--- config.mk ---
export PLATFORM = ihp-sg13g2
export DESIGN_NAME = toggle_monitor
export DESIGN_NICKNAME = d
export VERILOG_FILES = /design/src/rtl/toggle_monitor_pkg.sv /design/src/rtl/toggle_monitor_sync_flop.sv /design/src/rtl/toggle_monitor.sv
export SDC_FILE = /design/constraint.sdc
export NUM_CORES = 1
export LEC_CHECK = 0
export ABC_AREA = 1
export ABC_CLOCK_PERIOD_IN_PS = 1200
export BUFFER_PORTS_ARGS = -buffer_cell sg13g2_buf_4
export CELL_PAD_IN_SITES_DETAIL_PLACEMENT = 2
export CELL_PAD_IN_SITES_GLOBAL_PLACEMENT = 2
export CORE_MARGIN = 24
export CORE_UTILIZATION = 37
export DETAILED_ROUTE_END_ITERATION = 10
export GPL_TIMING_DRIVEN = 0
export HOLD_SLACK_MARGIN = 0.12
export PLACE_DENSITY_LB_ADDON = 0.2
export SLEW_MARGIN = 20
export SYNTH_ARGS = -nofsm -noshare
export SYNTH_HDL_FRONTEND = slang
export SYNTH_SLANG_ARGS = --single-unit
--- constraint.sdc ---
create_clock -name clock -period 1.2 [get_ports clock]
set_clock_uncertainty 0.15 [all_clocks]
set_input_delay 0.12 -clock clock [delete_from_list [all_inputs] [get_ports clock]]
set_output_delay 0.12 -clock clock [all_outputs]
set_load 0.1 [all_outputs]
--- src/rtl/toggle_monitor_pkg.sv ---
// Shared definitions for the toggle monitor: FSM state encodings and default widths.
// Latency: n/a (definitions only).
// Backpressure: n/a (definitions only).
package toggle_monitor_pkg;

  // Run-tracking FSM states; encodings are fixed so debug readouts stay stable
  typedef enum logic [1:0] {
    ST_IDLE  = 2'd0,
    ST_HIGH  = 2'd1,
    ST_LOW   = 2'd2,
    ST_STUCK = 2'd3
  } state_t;

  localparam int DEF_SYNC_STAGES = 2;
  localparam int DEF_COUNT_W     = 16;
  localparam int DEF_LEN_W       = 8;
  localparam int DEF_TIMEOUT     = 64;

endpackage

--- src/rtl/toggle_monitor_sync_flop.sv ---
// Generic multi-flop synchronizer for asynchronous inputs into the clock domain.
// Latency: STAGES clocks from d to q.
// Backpressure: none; samples every clock.
module sync_flop
  import toggle_monitor_pkg::*;
#(
  parameter int STAGES = DEF_SYNC_STAGES,
  parameter int WIDTH  = 1
) (
  input  logic             clock,
  input  logic             reset_n,
  input  logic [WIDTH-1:0] d,
  output logic [WIDTH-1:0] q
);

  logic [STAGES-1:0][WIDTH-1:0] chain;

  // Shift the asynchronous input through the flop chain; oldest stage is the output
  always_ff @(posedge clock or negedge reset_n) begin
    if (!reset_n) begin
      chain <= '0;
    end else begin
      chain <= {chain[STAGES-2:0], d};
    end
  end

  assign q = chain[STAGES-1];

endmodule

--- src/rtl/toggle_monitor.sv ---
// Synchronizes a toggle signal, emits rise/fall pulses, counts edges, captures run lengths, flags stuck.
// Latency: sig_in change to pulse/counter update is SYNC_STAGES+1 clocks.
// Backpressure: none; free-running monitor, outputs are status only.
module toggle_monitor
  import toggle_monitor_pkg::*;
#(
  parameter int SYNC_STAGES = DEF_SYNC_STAGES,
  parameter int COUNT_W     = DEF_COUNT_W,
  parameter int LEN_W       = DEF_LEN_W,
  parameter int TIMEOUT     = DEF_TIMEOUT
) (
  input  logic               clock,
  input  logic               reset_n,
  input  logic               sig_in,
  input  logic               clear,
  output logic               rise_pulse,
  output logic               fall_pulse,
  output logic [COUNT_W-1:0] edge_count,
  output logic [LEN_W-1:0]   last_high_len,
  output logic [LEN_W-1:0]   last_low_len,
  output logic               len_valid,
  output logic               stuck,
  output logic               stuck_level
);

  localparam logic [LEN_W-1:0] LEN_MAX   = '1;
  localparam logic [LEN_W-1:0] TIMEOUT_L = LEN_W'(TIMEOUT);

  logic             s;
  logic             s_d;
  logic             rise;
  logic             fall;
  logic             edge_seen;
  logic             timed_out;
  logic [LEN_W-1:0] run_len;
  state_t           state;

  sync_flop #(
    .STAGES (SYNC_STAGES),
    .WIDTH  (1)
  ) u_sync (
    .clock   (clock),
    .reset_n (reset_n),
    .d       (sig_in),
    .q       (s)
  );

  assign rise      = s & ~s_d;
  assign fall      = ~s & s_d;
  assign edge_seen = rise | fall;
  // An edge in the same cycle as the timeout threshold wins over the timeout
  assign timed_out = ~edge_seen & (run_len >= TIMEOUT_L);
  assign stuck     = (state == ST_STUCK);

  // Edge detector and registered pulses; deliberately blind to clear and FSM state
  always_ff @(posedge clock or negedge reset_n) begin
    if (!reset_n) begin
      s_d        <= 1'b0;
      rise_pulse <= 1'b0;
      fall_pulse <= 1'b0;
    end else begin
      s_d        <= s;
      rise_pulse <= rise;
      fall_pulse <= fall;
    end
  end

  // Edge counter (wrapping) and current run length (saturating, restarts at 1 on an edge)
  always_ff @(posedge clock or negedge reset_n) begin
    if (!reset_n) begin
      edge_count <= '0;
      run_len    <= '0;
    end else if (clear) begin
      edge_count <= '0;
      run_len    <= '0;
    end else if (edge_seen) begin
      edge_count <= edge_count + COUNT_W'(1);
      run_len    <= LEN_W'(1);
    end else if (run_len != LEN_MAX) begin
      run_len    <= run_len + LEN_W'(1);
    end
  end

  // Run-tracking FSM: captures complete run lengths, enters STUCK after a quiet period
  always_ff @(posedge clock or negedge reset_n) begin
    if (!reset_n) begin
      state         <= ST_IDLE;
      last_high_len <= '0;
      last_low_len  <= '0;
      len_valid     <= 1'b0;
      stuck_level   <= 1'b0;
    end else if (clear) begin
      state         <= ST_IDLE;
      last_high_len <= '0;
      last_low_len  <= '0;
      len_valid     <= 1'b0;
      stuck_level   <= 1'b0;
    end else begin
      case (state)
        ST_IDLE: begin
          // First run after reset/clear is partial, so it is never captured
          if (rise) begin
            state <= ST_HIGH;
          end else if (timed_out) begin
            state       <= ST_STUCK;
            stuck_level <= s;
          end
        end
        ST_HIGH: begin
          if (fall) begin
            state         <= ST_LOW;
            last_high_len <= run_len;
            len_valid     <= 1'b1;
          end else if (timed_out) begin
            state       <= ST_STUCK;
            stuck_level <= s;
          end
        end
        ST_LOW: begin
          if (rise) begin
            state        <= ST_HIGH;
            last_low_len <= run_len;
            len_valid    <= 1'b1;
          end else if (timed_out) begin
            state       <= ST_STUCK;
            stuck_level <= s;
          end
        end
        ST_STUCK: begin
          // Leaving STUCK starts a fresh run; the stuck run itself is not captured
          if (rise) begin
            state <= ST_HIGH;
          end else if (fall) begin
            state <= ST_LOW;
          end
        end
        default: state <= ST_IDLE;
      endcase
    end
  end

endmodule

==> run summary <==
status - finished with violations
violated checks - negative setup slack
Mean Syn Cell Area - 16.8 um^2
mux cell area share after synthesis - 0%
Final HPWL DP - 6.75 mm
CTS Buffer Depth - 2
pin count of the biggest net entering global routing - 9
first-pass GRT wire length - 15.5 mm
Compound-Gate Fraction of Synth Area - 10.9%
ratio of cells with drive above 1 in the final layout - 39.7%
worst-path maximum fanout - 4
Hold Path Class - primary input to register
Nets - 359
MaxCap Viol Count - 0
CTS tree - built
Sink Count - 49
Net Count, Synth - 245
Crit. End Element - register
post-synthesis simple-gate area fraction - 22.0%
final setup fails - 8
initial DRC count - 110
hold_sp - clear
cell with the most instances after synthesis - dfrbpq_1
Tcrit/Tclk final - 108%
Core Rows - 27
I/O Buffers - 39
reg-to-reg slack, setup - -0.10 ns
Max Freq - 768 MHz
Area contributors post-synth - dfrbpq_1 (59%), inv_1 (5.7%), o21ai_1 (5.2%)
pre-CTS setup slack - -0.307 ns
WS Path Type - register to register
Post-synth top flop - dfrbpq_1
Post-route DRC - 0
Area Overhead vs Synth - 39.2%
Pwr per Cell Area - 630 mW/mm^2
XOR/XNOR share of the synthesized area - 0.718%
well tap count - 0
All-Layer GR Usage - 5.93%
Max VDD drop - 8630 uV
Design Power - 3.55 mW
Slew headroom - 89.8%
vias per inst - 5.68
r2r endpoint - edge_count[9]
leak pwr - 342 nW
Worst R2R Path Depth - 9
initial antenna violation count - 0
Post-Syn Instances - 241
# diodes - 0
post-route insts no fill - 360
data required time at the worst endpoint - 1.17 ns
footprint of the multi-input gates - 0.00151 mm^2
vias in the first global route - 2,238
Yosys top cell by area - dfrbpq_1
r2r startpoint - edge_count[0]
io pins - 41
Post-synth top cells - dfrbpq_1 (49), inv_1 (42), o21ai_1 (23)
worst-skew pair later-pin latency - 0.24 ns
TritonRoute pass-1 iters - 5
register area - 0.00243 mm^2
synth warn - 1
WL per Instance - 29.3 um
routed vias - 2,045
fin util - 52.9%
Core Region - 0.0106 mm^2
synth unique cells - 23
top-area cell type share of the netlist area - 59.4%
mapped cell area - 0.00404 mm^2
Hold Path Stages - 5
Worst Tran Pin Value - 0.255 ns
H-tree levels - 3
RSZ-0062 raised after global routing - yes
largest family of logic cells by synthesized area - simple AND/OR/NAND/NOR gates
total CTS buffers - 9
Post-Place Cells - 295
max-fanout violation count - 0
Yosys reg bits - 49
fillers - 663
WHS Endpoint - len_valid
Die Y-Extent - 153 um
post-route ant nets - 0
minimum clock period - 1.30 ns
root buf cell - buf_4
Clk pin slew, worst setup/hold paths - 0.05 ns
Starting Density - 38.0%
RePlAce Congestion - 0.486
routed wire length - 10.6 mm
final setup margin - -0.101 ns
Fin. Hold Viols - 0
Die X - 153 um
sequential share of the synthesized area - 59.4%
die area - 0.0233 mm^2
Remaining Overflow, GRT - 0
Crit path arrival time - 1.27 ns
Final Slew Violations - 0
Worst setup SP type - register
## per-stage QoR
step	area, um^2	setup TNS [ns]	hold WS, ns
finish	5630	-0.412	0.128
floorplan	4070	-0.414	0.00223
detailed placement	4750	-3.67	0.0500
global route	5630	-2.04	0.135
global placement	4640	-0.521	0.0462
CTS	5320	-0.0153	0.118
## sequential cells by signal (all words and copies together) (netlist names), 2 cells and up
name and count:
edge_count 16, last_high_len 8, run_len 8, state 2, last_low_len 8
## layout by cell type, fill, tap and decap left out, types with 5 or more instances in the layout
master | synthesis | layout
nor3_2 | 2 | 8
a21oi_2 | 0 | 5
buf_1 | 3 | 48
a21oi_1 | 14 | 9
nor2_2 | 10 | 16
inv_2 | 0 | 9
nand3_1 | 18 | 18
buf_4 | 1 | 50
nor2_1 | 15 | 9
nand2_2 | 9 | 22
nor2b_2 | 3 | 5
a21o_1 | 6 | 6
o21ai_1 | 23 | 23
dfrbpq_1 | 49 | 34
dlygate4sd3_1 | 0 | 10
dfrbpq_2 | 0 | 15
inv_1 | 42 | 38
buf_2 | 2 | 7
nand2_1 | 22 | 9
## critical path, cell delays in order (launching register included)
cell and delay (ns):
dfrbpq_2 0.22, buf_1 0.09, nand2_2 0.07, nor3_2 0.14
nand2_2 0.07, nor2_2 0.09, nand2_2 0.09, nor2_2 0.11
nand2_2 0.08, a21oi_2 0.07
## worst max-delay path by stage
stage / depth (start not counted) / end / startpoint
after CTS: 7 / edge_count[15] / edge_count[0]
final: 9 / edge_count[9] / edge_count[0]
after global routing: 9 / edge_count[9] / edge_count[0]
after global placement: 8 / run_len[4] / u_sync.q
after floorplan: 7 / edge_count[15] / edge_count[7]
after detailed placement: 9 / run_len[4] / u_sync.q
## repair_timing
| item | 4_1_cts | 5_1_grt |
|---|---|---|
| resized for setup | 20 | 43 |
| pin swaps | 10 | 19 |
| hold endpoints to repair | 10 | 0 |
| setup endpoints to repair | 31 | 40 |
| setup buffers | 25 | 16 |
| hold buffers | 10 | 0 |
## power breakdown
group	total [mW]	internal [mW]	switching, mW
Sequential	2.32	2.28	0.0402
Clock	0.700	0.295	0.405
Combinational	0.523	0.173	0.350
## area by class of cell
class	count	share of cell area, %
inverter	42	4.67
buffer	6	1.13
sequential	49	43.1
clock buffer	9	2.32
multi-input combinational	144	26.8
timing repair buffer	103	21.3
clock inverter	7	0.677
## routing by layer
metal / wire length (um) / part of all wire, % / track usage [%] / vias to the layer above
Metal3: 4310 / 41 / 8.66 / 16
Metal1: - / - / - / 1055
Metal2: 6170 / 58 / 15.9 / 974
Metal5: 0 / 0 / 0 / -
Metal4: 76 / 0.72 / 0 / 0
## kinds of logic (layout without fill, tap and decap cells)
family                    after synthesis  in the layout
DFF                                    49             49
AOI/OAI and AO/OA                      45             45
buffers and inverters                  48            167
and+or+nand+nor                        97             97
xor gates and xnor gates                2              2
Power figures use the tool's default switching activity.
